===== src/rtl/sevenseg_scan.sv =====
// sevenseg_scan: multiplexed N-digit hex seven-segment driver with PWM
// brightness, per-digit decimal points and frame-synchronous value update.
// Optional leading-zero blanking: define SEVENSEG_SCAN_LZB_EN.
module sevenseg_scan #(
    parameter int NUM_DIGITS     = 4,
    parameter int PRESCALE_BITS  = 10,
    parameter int DUTY_BITS      = 4,
    parameter int AN_ACTIVE_LOW  = 1,
    parameter int SEG_ACTIVE_LOW = 1
) (
    input  logic                    clk,
    input  logic                    reset,
    input  logic [4*NUM_DIGITS-1:0] value,
    input  logic [NUM_DIGITS-1:0]   dp,
    input  logic                    load,
    output logic                    load_ack,
    input  logic [DUTY_BITS-1:0]    brightness,
    output logic [NUM_DIGITS-1:0]   an,
    output logic [6:0]              seg,
    output logic                    dp_out,
    output logic                    frame_start
);

    localparam int   DIG_W   = (NUM_DIGITS > 1) ? $clog2(NUM_DIGITS) : 1;
    localparam logic AN_POL  = (AN_ACTIVE_LOW != 0);
    localparam logic SEG_POL = (SEG_ACTIVE_LOW != 0);

    logic [PRESCALE_BITS-1:0] pre;
    logic [DUTY_BITS-1:0]     phase;
    logic [DIG_W-1:0]         digit;
    logic                     pre_last, phase_last, digit_last, commit;

    logic [4*NUM_DIGITS-1:0]  pend_val, shadow_val;
    logic [NUM_DIGITS-1:0]    pend_dp, shadow_dp;
    logic                     pend;

    logic [NUM_DIGITS-1:0]    blank;
    logic [NUM_DIGITS-1:0]    an_on;
    logic [3:0]               nib;
    logic                     dp_sel, blank_sel, lit;
    logic [6:0]               seg_on;

    assign pre_last   = (pre == '1);
    assign phase_last = (phase == '1);
    assign digit_last = (digit == DIG_W'(NUM_DIGITS - 1));
    assign commit     = pre_last && phase_last && digit_last;

    function automatic logic [6:0] font(input logic [3:0] n);
        case (n)
            4'h0: font = 7'h7E;  4'h1: font = 7'h30;
            4'h2: font = 7'h6D;  4'h3: font = 7'h79;
            4'h4: font = 7'h33;  4'h5: font = 7'h5B;
            4'h6: font = 7'h5F;  4'h7: font = 7'h70;
            4'h8: font = 7'h7F;  4'h9: font = 7'h7B;
            4'hA: font = 7'h77;  4'hB: font = 7'h1F;
            4'hC: font = 7'h4E;  4'hD: font = 7'h3D;
            4'hE: font = 7'h4F;  default: font = 7'h47;
        endcase
    endfunction

    // Scan counters: prescaler -> duty phase -> digit slot
    always_ff @(posedge clk) begin
        if (reset) begin
            pre   <= '0;
            phase <= '0;
            digit <= '0;
        end else begin
            pre <= pre + 1'b1;
            if (pre_last) begin
                phase <= phase + 1'b1;
                if (phase_last)
                    digit <= digit_last ? '0 : digit + 1'b1;
            end
        end
    end

    // Load handshake: pending capture, shadow commit at frame wrap
    always_ff @(posedge clk) begin
        if (reset) begin
            pend_val   <= '0;
            pend_dp    <= '0;
            pend       <= 1'b0;
            shadow_val <= '0;
            shadow_dp  <= '0;
            load_ack   <= 1'b0;
        end else if (commit) begin
            // A load coinciding with the wrap bypasses the pending register.
            if (load) begin
                shadow_val <= value;
                shadow_dp  <= dp;
            end else if (pend) begin
                shadow_val <= pend_val;
                shadow_dp  <= pend_dp;
            end
            load_ack <= load || pend;
            pend     <= 1'b0;
        end else begin
            load_ack <= 1'b0;
            if (load) begin
                pend_val <= value;
                pend_dp  <= dp;
                pend     <= 1'b1;
            end
        end
    end

`ifdef SEVENSEG_SCAN_LZB_EN
    // Blank zero digits left of the first nonzero one; last digit always shown
    always_comb begin
        logic seen;
        seen  = 1'b0;
        blank = '0;
        for (int unsigned i = 0; i < NUM_DIGITS; i++) begin
            seen     = seen || (shadow_val[4*(NUM_DIGITS-1-i) +: 4] != 4'h0);
            blank[i] = !seen && (i != NUM_DIGITS - 1);
        end
    end
`else
    assign blank = '0;
`endif

    // Select active digit data and decide whether it is lit this cycle
    always_comb begin
        nib       = 4'h0;
        dp_sel    = 1'b0;
        blank_sel = 1'b0;
        for (int unsigned i = 0; i < NUM_DIGITS; i++) begin
            if (digit == DIG_W'(i)) begin
                nib       = shadow_val[4*(NUM_DIGITS-1-i) +: 4];
                dp_sel    = shadow_dp[NUM_DIGITS-1-i];
                blank_sel = blank[i];
            end
        end
        lit = (phase <= brightness) && !(pre == '0 && phase == '0) && !blank_sel;
        an_on = '0;
        for (int unsigned i = 0; i < NUM_DIGITS; i++)
            an_on[i] = lit && (digit == DIG_W'(i));
        seg_on = lit ? font(nib) : 7'h00;
    end

    // Registered pin drivers with polarity applied
    always_ff @(posedge clk) begin
        if (reset) begin
            an          <= {NUM_DIGITS{AN_POL}};
            seg         <= {7{SEG_POL}};
            dp_out      <= SEG_POL;
            frame_start <= 1'b0;
        end else begin
            an          <= an_on ^ {NUM_DIGITS{AN_POL}};
            seg         <= seg_on ^ {7{SEG_POL}};
            dp_out      <= (lit && dp_sel) ^ SEG_POL;
            frame_start <= (digit == '0) && (phase == '0) && (pre == '0);
        end
    end

endmodule


===== config.mk =====
export PLATFORM = asap7
export DESIGN_NAME = sevenseg_scan
export DESIGN_NICKNAME = d
export VERILOG_FILES = /design/src/rtl/sevenseg_scan.sv
export SDC_FILE = /design/constraint.sdc
export NUM_CORES = 1
export LEC_CHECK = 0
export BUFFER_PORTS_ARGS = -buffer_cell BUFx2_ASAP7_75t_R
export CORE_ASPECT_RATIO = 1.25
export CORE_UTILIZATION = 35
export CORNER = WC
export CTS_CLUSTER_DIAMETER = 25
export DETAILED_ROUTE_END_ITERATION = 10
export GPL_TIMING_DRIVEN = 0
export PLACE_DENSITY = 0.54
export SLEW_MARGIN = 20
export SYNTH_ARGS = -nofsm -noshare
export SYNTH_HDL_FRONTEND = slang
export SYNTH_SLANG_ARGS = --single-unit

===== constraint.sdc =====
# times in ps, capacitances in fF
create_clock -name clk -period 1530 [get_ports clk]
set_input_delay 229.5 -clock clk [delete_from_list [all_inputs] [get_ports clk]]
set_output_delay 229.5 -clock clk [all_outputs]
set_load 3 [all_outputs]

# Word-level counts from Yosys, hierarchy flattened
# Memory sizes are Yosys's and may differ from the RTL's.
# Index checks and enable logic that the tools add are counted.
# word_totals
reg_bits	71
mem_bits_ro	112
output_inout_bits	14
elab_cells	63
n_memories	1
# classes
add_sub_neg	3
order_cmp	1
n_eq_ne	5
muxes	14
n_bitwise	4
n_reduce_logical	22
# memory_table
name	depth	word_bits	read_ports	rd_clocked_by_memory_dff	write_ports	line	source
(name not given)	16	7	1	0	0	49	case (n)
# op_table
cell	count
$mux 16	2
$mux 4	6
$logic_and 1x1->1	11
$add 10x1->10 const B	1
$eq 10x10->1 const B	1
$logic_not 10->1	1
$mux 7	1
$not 7->7	1
$reduce_and 2->1	3
$add 4x1->4 const B	1
$eq 2x2->1 const B	2
$eq 4x4->1 const B	1
$le 4x4->1	1
$logic_not 4->1	1
$mux 1	4
$not 4->4	1
$reduce_or 2->1	2
$add 2x1->2 const B	1
$eq 2x1->1 const B	1
$logic_not 2->1	1
$mux 2	1
$not 1->1	2
$reduce_bool 2->1	1
$logic_not 1->1	1
$logic_or 1x1->1	1

# Longest topological paths before layout
# Gate-level depths: netlist of the first run.
# An unclocked memory read counts as a cell.
# logic_depth
ltp_word	8
ltp_mapped	9
mapped_depth_nobuf	5

# Least setup slack after synthesis of the first run
# Ideal clock, no wire load.
# synth_timing
path_kind	input to register
from	in load
to	reg shadow_val[1]
arrival_time_ps	499.0
t_required_ps	1502.7
slack_ps	1003.7
path_stages	8
n_path_buf	3
path_cell_list	BUFx2 > INVx1 > AND2x2 > OR3x2 > BUFx6f > NAND2x1 > OA211x2 > BUFx3
# synth_via
elab_chain_cells	2
elab_cells_between_ends	3
cone_classes	1 x mux; 2 x reduce/logical
# synth_lines
element	line	source
start, declared	15	input logic load,
$reduce_bool 2->1 (no source line)	-	
$reduce_and 2->1 (no source line)	-	
end signal, assigned	89	shadow_val <= value;
end signal, assigned	92	shadow_val <= pend_val;
end, declared	33	logic [4*NUM_DIGITS-1:0] pend_val, shadow_val;
# Parallel ways exist; a longest one is shown, timed or not.
# A chain may end at the register's enable or synchronous reset.

# Final worst setup path of the first run
# layout_timing
from	reg pre[0]
to	reg shadow_val[3]
# layout_via
elab_chain_cells	4
# layout_lines
element	line	source
start, declared	28	logic [PRESCALE_BITS-1:0] pre;
start signal, assigned	68	pre <= pre + 1'b1;
$eq 10x10->1	43	assign pre_last = (pre == '1);
$logic_and 1x1->1 (2 in series)	46	assign commit = pre_last && phase_last && digit_last;
$reduce_and 2->1 (no source line)	-	
# Every way passes these cells.

==> results of run 1 <==
## cell usage after synthesis (3+ instances only)
cell type	number	area share
AND2x2	16	0.026
AND3x1	10	0.016
AND4x1	9	0.017
AO211x2	5	0.022
AO21x1	26	0.043
AO221x1	5	0.014
AOI211x1	4	0.013
BUFx2	44	0.060
BUFx3	23	0.038
BUFx6f	5	0.014
DFFHQNx1	71	0.39
INVx1	24	0.020
NAND2x1	53	0.087
NOR2x1	25	0.041
OA211x2	49	0.11
OAI21x1	8	0.018
OR2x2	4	0.0066
OR3x1	13	0.021
OR5x1	3	0.0066
XOR2x2	5	0.015
## final timing paths
path / from / to / slack (ps) / cells after the start
max: pre[0] / shadow_val[3] / 997 / 9
max reg2reg: pre[0] / shadow_val[3] / 997 / 9
min reg2reg: pre[4] / pre[4] / 106 / 2
min: pre[4] / pre[4] / 106 / 2
## state kept, by name, indices dropped and copies added, names as in the netlist
register,flops
shadow_dp,4
an,4
pend,1
load_ack,1
pend_val,16
dp_out,1
frame_start,1
pre,10
seg,7
digit,2
phase,4
shadow_val,16
pend_dp,4
## report_power, final
part / internal [mW] / switching [mW] / total [mW]
logic: 0.00528 / 0.00443 / 0.0103
registers: 0.0448 / 0.00106 / 0.0460
clock network: 0.0292 / 0.0157 / 0.0449
total: 0.0792 / 0.0211 / 0.101
## worst min-delay path, delay by kind of cell (launching register included)
kind	cells	cell delay, ps
AND/OR/NAND/NOR	1	25
flip-flops	1	91
AO/OA/AOI/OAI	1	16
## metal layers
metal | wire length, um | up-vias | track usage
M1 | - | 1476 | -
M2 | 409 | 1897 | 0.1334
M3 | 472 | 110 | 0.1190
M4 | 58 | 25 | 0.01887
M5 | 28 | 0 | 0.02027
M6 | 0 | 0 | 0
M7 | 0 | - | 0
## final cells by class
cell class                      instances  area (um^2)
Buffer                                 72        5.949
Fill cell                             756        86.15
Tap cell                              100        2.916
Sequential cell                        71        20.70
Multi-Input combinational cell        245        25.56
Clock buffer                           16        2.814
Inverter                               24        1.050
Timing Repair Buffer                   39        2.843
## cell families after synthesis
kind of cell / count (synthesis) / share of synthesized area
adder cells (fa/ha/maj): 2 / 0.004927
flip-flops: 71 / 0.3887
buffers and inverters: 96 / 0.1314
AO/OA/AOI/OAI: 102 / 0.2316
AND/OR/NAND/NOR: 136 / 0.2283
XOR/XNOR: 5 / 0.01506
## per-stage QoR
| step | total power, mW | std cells | area [um^2] | setup slack, ps |
|---|---|---|---|---|
| floorplan | 0.05546 | 412 | 53.26 | 1004 |
| global placement | 0.05800 | 551 | 59.02 | 985.7 |
| detailed placement | 0.05807 | 551 | 59.02 | 983.8 |
| CTS | 0.1021 | 567 | 61.83 | 996.5 |
| global route | 0.1038 | 567 | 61.83 | 979.4 |
| finish | 0.1012 | 567 | 61.83 | 996.6 |
==> impl_metrics.py, run 1 <==
metrics = {
    "timing": {
        "max_slew_margin": 0.6515,
        "fin_crit_ps": 533.4,
        "slew_violations": 0,
        "tns_ps": 0,
        "setup_viol": 0,
        "period_share": 0.3487,
        "hold_viol": 0,
        "rsz0062_at_grt": "no",
        "worst_pin_slew_ps": 111.5,
        "max_freq_ghz": 1.875,
        "holdWs_ps": 106.2,
        "fin_skew_ps": 8.264,
    },
    "clock_tree": {
        "tritoncts": "done",
        "cts_hold_buf": 0,
        "cts.path.max_buffers": 2,
        "postCtsSetupRepairBufs": 0,
        "cts.clk_slew.worst_paths_ps": 39,
        "htree_levels": 3,
        "clkLatencyLatePin_ps": 93,
        "cts-buffers-inserted": 9,
        "root_buffer": "BUFx4",
        "post_cts_resized": 0,
        "clock-sinks": 71,
    },
    "grt": {
        "grt_max_degree": 13,
        "grt_pass1_vias": 3274,
        "grt-ovfl-total": 0,
        "grt_pass1_wl_um": 1560,
        "grtUsageTotal": 0.05974,
    },
    "synthesis": {
        "syn_inst": 412,
        "synth_nets": 439,
        "yosysSeqAreaShare": 0.3887,
        "synthesis.area_um2": 53.26,
        "ys.warnings.count": 1,
        "ys_seq_elements": 71,
        "synthArstFlopShare": 0,
        "ys.flop_type": "DFFHQNx1",
        "synth.distinct_cells": 27,
        "avgSynthCellArea_um2": 0.1293,
    },
    "layout": {
        "fin_util": 0.4178,
        "layout_common_cells": "83 x BUFx2, 71 x DFFHQNx1, 53 x NAND2x1",
        "final_common_cell": "BUFx2",
        "areaGrowthSynthToFinish_pct": 16.10,
        "drive_gt1_frac": 0.4518,
        "fin_nets": 489,
        "insertedDiodeCount": 0,
    },
    "detailed_routing": {
        "wire_per_inst_um": 1.709,
        "wirelength_um": 969,
        "vias": 3508,
        "first_pass_iters": 4,
        "drtIter0Drc": 79,
        "ant_nets": 0,
        "route.detailed.drc": 0,
        "viasPerCell": 6.187,
    },
    "power_and_ir_drop": {
        "vdd_drop_max_v": 0.0006091,
        "power_density_nw_per_um2": 1637,
        "power.leakage_nw": 844.6,
    },
    "hold_path": {
        "min_path_type": "register to register",
    },
    "worst_setup_path": {
        "required_ps": 1603,
        "crit_path_end_kind": "register",
        "cp_slowest_cell": "DFFHQNx1",
        "path_cells": "OR5x1, BUFx3, OR3x1, BUFx6f, OR3x2, BUFx6f, NAND2x1, OA211x2, BUFx3",
        "cp.arrival_ps": 606,
        "crit_family": "simple AND/OR/NAND/NOR gates",
        "cp.buffers_inverters": 4,
        "crit_type": "register to register",
        "slowest_delay_ps": 112,
        "critPathMaxFanout": 10,
        "cp-start-kind": "register",
    },
    "floorplan": {
        "rows": 50,
        "initial_core_util": 0.3599,
        "die-height_um": 15.79,
        "pin_count": 41,
        "die_w_um": 13.03,
        "coreArea_um2": 148.0,
        "dieArea_um2": 205.8,
    },
    "run": {
        "drv_cap": 0,
    },
    "placement": {
        "io_buffers": 39,
        "dp.final_hpwl_um": 712.9,
        "gp_congestion": 0.5211,
    },
    "outcome": {
        "outcome": "completed",
    },
}
Power figures use the tool's default switching activity.
==> inputs of run 2 (changes only) <==
--- a/config.mk
+++ b/config.mk
@@ -5,6 +5,7 @@
 export SDC_FILE = /design/constraint.sdc
 export NUM_CORES = 1
 export LEC_CHECK = 0
+export ABC_AREA = 1
 export BUFFER_PORTS_ARGS = -buffer_cell BUFx2_ASAP7_75t_R
 export CORE_ASPECT_RATIO = 1.25
 export CORE_UTILIZATION = 35
==> constraint.sdc (replaced) <==
# times in ps, capacitances in fF
create_clock -name clk -period 520 [get_ports clk]
set_input_delay 78 -clock clk [delete_from_list [all_inputs] [get_ports clk]]
set_output_delay 78 -clock clk [all_outputs]
set_load 3 [all_outputs]
==> impl_metrics.py, run 2 <==
metrics = {
    "worst_setup_path": {
        "cp.buffers_inverters": 1,
        "critPathMaxFanout": 10,
        "crit_path_end_kind": "register",
        "r2r_end": "pend_dp[0]",
        "slowest_delay_ps": 104,
        "crit_type": "register to register",
        "crit_family": "simple AND/OR/NAND/NOR gates",
        "cp-start-kind": "register",
        "crit_cells": 9,
        "required_ps": 587,
        "reg2reg_depth": 9,
        "crit_top_cell": "AOI21x1",
        "cp.arrival_ps": 511,
        "regToRegSetupSlack_ps": 76,
        "path_cells": "NOR2x1, NAND2x2, NOR3x2, NAND3x2, NOR2x2, AOI21x1, BUFx6f, NAND2x1, AOI21x1",
        "cp_slowest_cell": "DFFHQNx1",
        "worst_r2r_startpoint": "pre[4]",
    },
    "timing": {
        "fin_crit_ps": 443.8,
        "worst_pin_slew_ps": 130.6,
        "fin_skew_ps": 5.864,
        "setup_viol": 0,
        "tns_ps": 0,
        "hold_viol": 0,
        "max_freq_ghz": 2.253,
        "slew_violations": 0,
        "rsz0062_at_grt": "no",
        "period_share": 0.8534,
        "max_slew_margin": 0.5918,
    },
    "hold_path": {
        "min_path_type": "input pin to register",
        "hold_depth": 3,
        "min_from": "value[3]",
        "hold_end": "pend_val[3]",
    },
    "layout": {
        "layout_common_cells": "71 x DFFHQNx1, 69 x INVx1, 54 x OAI21x1",
        "top_regs": "pend_val: 16 flops, shadow_val: 16 flops, pre: 10 flops",
        "fin_util": 0.4066,
        "drive_gt1_frac": 0.2342,
        "fin_nets": 544,
        "insertedDiodeCount": 0,
        "final_common_cell": "DFFHQNx1",
        "fillCellCount": 881,
        "areaGrowthSynthToFinish_pct": 13.14,
    },
    "floorplan": {
        "die_w_um": 13.68,
        "pin_count": 41,
        "coreArea_um2": 166.1,
        "dieArea_um2": 227.1,
        "die-height_um": 16.60,
        "initial_core_util": 0.3594,
        "rows": 53,
    },
    "clock_tree": {
        "cts_hold_buf": 0,
        "tritoncts": "done",
        "clkLatencyLatePin_ps": 92,
        "post_cts_resized": 0,
        "htree_levels": 3,
        "cts-buffers-inserted": 9,
        "cts.clk_slew.worst_paths_ps": 34,
        "cts.path.max_buffers": 2,
        "postCtsSetupRepairBufs": 0,
        "root_buffer": "BUFx4",
        "clock-sinks": 71,
    },
    "grt": {
        "grt-ovfl-total": 0,
        "grtUsageTotal": 0.05828,
        "grt_pass1_vias": 3723,
        "grt_max_degree": 12,
        "grt_pass1_wl_um": 1718,
    },
    "detailed_routing": {
        "wire_per_inst_um": 1.612,
        "wirelength_um": 1011,
        "wl_m4_um": 53,
        "ant_nets": 0,
        "dr_wl_m3_um": 504,
        "vias": 3691,
        "drt-m2-wl_um": 416,
        "drtIter0Drc": 33,
        "viasPerCell": 5.887,
        "first_pass_iters": 2,
        "route.detailed.drc": 0,
    },
    "synthesis": {
        "synth_top_area_cell": "DFFHQNx1",
        "synthArstFlopShare": 0,
        "ys_top_cells_by_count": "71 x DFFHQNx1, 69 x INVx1, 54 x OAI21x1, 52 x AOI21x1, 44 x NAND2x1",
        "synth_top_area_frac": 0.3468,
        "yosysSeqAreaShare": 0.3468,
        "ys.warnings.count": 1,
        "syn_inst": 466,
        "ys_seq_elements": 71,
        "synthesis.area_um2": 59.71,
        "synthTopCellsByArea": "DFFHQNx1 35%, OAI21x1 11%, AOI21x1 10%, NAND2x1 6.4%, NAND3x1 5.4%",
        "avgSynthCellArea_um2": 0.1281,
        "synth.distinct_cells": 32,
        "synth.most_common_cell": "DFFHQNx1",
        "ys.flop_type": "DFFHQNx1",
        "synth_nets": 493,
    },
    "placement": {
        "gp_congestion": 0.5178,
        "dp.final_hpwl_um": 803,
        "io_buffers": 40,
    },
    "power_and_ir_drop": {
        "power.leakage_nw": 774.6,
        "vdd_drop_max_v": 0.001209,
        "power_density_nw_per_um2": 3832,
    },
    "outcome": {
        "outcome": "completed",
    },
    "run": {
        "drv_cap": 0,
    },
}
## run 2: cell types whose count changed in the layout (fill, tap and decap cells not counted), sizes merged, moves of 7 or more
| cell | delta |
|---|---|
| AND2 | -9 |
| OA21 | +8 |
| OR3 | -12 |
| OAI21 | +46 |
| OA211 | -48 |
| NOR2 | +17 |
| NAND3 | +24 |
| AOI21 | +51 |
| BUF | -45 |
| NAND2 | -7 |
| INV | +53 |
## run 2: logic make-up (layout without fill, tap and decap cells)
logic type      count (synthesis)  after routing  share of synthesized area
simple gates                  140            140                     0.2608
flops                          71             71                     0.3468
compound gates                151            151                     0.2869
buf+inv                       104            159                     0.1055
## run 2: worst max-delay path by stage
stage / start / slack (ps) / to
finish: pre[4] / 76 / pend_dp[0]
global route: pre[4] / 51 / pend_dp[0]
CTS: pre[4] / 71 / pend_dp[0]
detailed placement: pre[4] / 81 / pend_val[14]
global placement: pre[4] / 81 / pend_val[10]
floorplan: pre[4] / 109 / pend
## run 2: final cells by class
type | instances | area (um^2) | share of cell area
repair buffers | 40 | 2.916 | 0.04317
well taps | 106 | 3.091 | 0.04576
plain buffers | 28 | 2.858 | 0.04231
clock inverters | 1 | 0.07290 | 0.001079
inverters | 76 | 3.441 | 0.05094
clock buffers | 14 | 1.764 | 0.02612
flip-flops and latches | 71 | 20.70 | 0.3065
multi-input cells | 291 | 32.70 | 0.4841
## run 2: routing by layer
layer	GRT usage	vias to the layer above	share of wire
M1	-	1605	-
M5	0.02587	0	0.036
M2	0.1210	1952	0.41
M4	0.01925	29	0.052
M3	0.1181	105	0.50
M6	0	0	0
M7	0	-	0
## run 2: power breakdown
part           switching, mW  internal (mW)  leakage [nW]  total [mW]
sequential           0.00202          0.131           194       0.133
clock                 0.0436         0.0492          32.4      0.0928
combinational         0.0201         0.0122           548      0.0328
total                 0.0657          0.192           775       0.259
## run 2: through the flow
stage	area (um^2)	setup WS [ps]	total power [mW]	cells	hold WS, ps
after floorplan	59.71	108.9	0.1632	466	90.25
after global placement	65.71	81.26	0.1711	612	94.10
after detailed placement	65.71	80.56	0.1713	612	95.78
after CTS	67.55	71.24	0.2619	627	15.98
after global routing	67.55	50.65	0.2678	627	12.58
final	67.55	76.23	0.2588	627	20.77
## run 2: worst register-to-register path: stages (launching register included)
cell and delay, ps:
DFFHQNx1 104, NOR2x1 40, NAND2x2 37, NOR3x2 33, NAND3x2 46, NOR2x2 36, AOI21x1 36, BUFx6f 48
NAND2x1 20, AOI21x1 19
==> inputs of run 3 (changes only) <==
--- a/config.mk
+++ b/config.mk
@@ -5,7 +5,7 @@
 export SDC_FILE = /design/constraint.sdc
 export NUM_CORES = 1
 export LEC_CHECK = 0
-export ABC_AREA = 1
+export ABC_AREA = 0
 export BUFFER_PORTS_ARGS = -buffer_cell BUFx2_ASAP7_75t_R
 export CORE_ASPECT_RATIO = 1.25
 export CORE_UTILIZATION = 35
==> impl_metrics.py, run 3 (same netlist as run 1, synthesis figures left out) <==
metrics = {
    "grt": {
        "grt_pass1_vias": 3302,
        "grt_pass1_wl_um": 1576,
        "grtUsageTotal": 0.06039,
        "grt_max_degree": 13,
        "grt-ovfl-total": 0,
    },
    "worst_setup_path": {
        "crit_type": "register to register",
        "regToRegSetupSlack_ps": 15,
        "cp-start-kind": "register",
        "crit_path_end_kind": "register",
        "required_ps": 593,
        "cp_slowest_cell": "OR5x1",
        "cp.buffers_inverters": 3,
        "critPathMaxFanout": 7,
        "slowest_delay_ps": 89,
        "cp.arrival_ps": 578,
        "crit_family": "simple AND/OR/NAND/NOR gates",
        "path_cells": "BUFx2, OR5x1, OR3x1, OR3x2, BUFx6f, NAND2x1, OA211x2, BUFx3",
    },
    "timing": {
        "rsz0062_at_grt": "no",
        "period_share": 0.9705,
        "worst_pin_slew_ps": 111.3,
        "fin_crit_ps": 504.7,
        "setup_viol": 0,
        "fin_skew_ps": 7.249,
        "hold_viol": 0,
        "timing.final.ws_setup_ps": 15.33,
        "max_freq_ghz": 1.982,
        "max_slew_margin": 0.6522,
        "slew_violations": 0,
    },
    "detailed_routing": {
        "viasPerCell": 6.160,
        "wirelength_um": 997,
        "drt-m2-wl_um": 416,
        "wl_m4_um": 55,
        "wire_per_inst_um": 1.719,
        "route.detailed.drc": 0,
        "first_pass_iters": 3,
        "dr_wl_m3_um": 496,
        "drtIter0Drc": 68,
        "vias": 3573,
        "ant_nets": 0,
    },
    "clock_tree": {
        "tritoncts": "done",
        "htree_levels": 3,
        "clkLatencyLatePin_ps": 92,
        "root_buffer": "BUFx4",
        "cts.clk_slew.worst_paths_ps": 36,
        "clock-sinks": 71,
        "cts-buffers-inserted": 9,
        "cts.path.max_buffers": 2,
    },
    "layout": {
        "layout_common_cells": "94 x BUFx2, 71 x DFFHQNx1, 53 x NAND2x1",
        "drive_gt1_frac": 0.4667,
        "fillCellCount": 767,
        "finalInstanceArea_um2": 62.99,
        "top_regs": "pend_val: 16 flops, shadow_val: 16 flops, pre: 10 flops",
        "insertedDiodeCount": 0,
        "fin_util": 0.4256,
        "fin_nets": 502,
        "areaGrowthSynthToFinish_pct": 18.26,
        "final_common_cell": "BUFx2",
    },
    "floorplan": {
        "coreArea_um2": 148.0,
        "die_w_um": 13.03,
        "die-height_um": 15.79,
        "pin_count": 41,
        "initial_core_util": 0.3599,
        "rows": 50,
        "dieArea_um2": 205.8,
    },
    "placement": {
        "dp.final_hpwl_um": 712.9,
        "dpl_cell_area_um2": 59.02,
        "io_buffers": 39,
        "dp_slack_ps": -5.810,
        "gp_congestion": 0.5211,
    },
    "power_and_ir_drop": {
        "vdd_drop_max_v": 0.001784,
        "power_density_nw_per_um2": 4712,
        "power.leakage_nw": 872.0,
        "power_mw": 0.2968,
    },
    "hold_path": {
        "min_path_type": "input pin to register",
    },
    "run": {
        "drv_cap": 0,
    },
    "outcome": {
        "outcome": "completed",
    },
}
## run 3: cell count changes in the layout (fill, tap and decap cells not counted), sizes merged, moves of 8 or more
cell   delta
AND2      +9
AOI21    -51
BUF      +58
INV      -53
NAND3    -24
NOR2     -17
OA21      -8
OA211    +48
OAI21    -46
OR3      +12
## run 3: through the flow
stage	instances	hold slack (ps)	setup TNS, ps
2_1_floorplan	412	73.35	0
5_1_grt	580	7.392	0
3_3_place_gp	551	106.5	-80.15
6_report	580	13.55	0
4_1_cts	572	9.668	0
3_5_place_dp	551	106.6	-65.88
## run 3: path summary, 6_finish.rpt
| check | cells after the start | startpoint | to |
|---|---|---|---|
| hold / removal | 2 | reset | load_ack |
| setup / recovery | 8 | phase[2] | shadow_val[7] |
| hold reg to reg | 2 | pre[8] | pre[8] |
| setup reg to reg | 8 | phase[2] | shadow_val[7] |
## run 3: per-layer routing
layer  vias up  part of all wire  global-route usage
M7           -                 0                   0
M6           0                 0                   0
M5           0             0.028             0.02027
M4          24             0.055             0.01887
M3         117              0.50              0.1212
M2        1930              0.42              0.1341
M1        1502                 -                   -
## run 3: power by group
part | switching [mW] | internal (mW)
clock network | 0.0462 | 0.0859
registers | 0.00269 | 0.132
logic | 0.0136 | 0.0159
## run 3: layout make-up
| type | instances | area (um^2) | area share |
|---|---|---|---|
| clock buffer | 16 | 2.814 | 0.04468 |
| buffer | 72 | 6.007 | 0.09537 |
| inverter | 24 | 1.050 | 0.01667 |
| tap | 100 | 2.916 | 0.04630 |
| timing repair buffer | 52 | 3.937 | 0.06250 |
| sequential | 71 | 20.70 | 0.3287 |
| multi-input combinational | 245 | 25.56 | 0.4058 |
## run 3: what timing repair did
action / CTS / global route
setup endpoints to repair: 19 / 19
pin swaps: 0 / 2
setup buffers: 5 / 6
hold buffers: 0 / 0
resized for setup: 0 / 7
gates cloned: 0 / 2
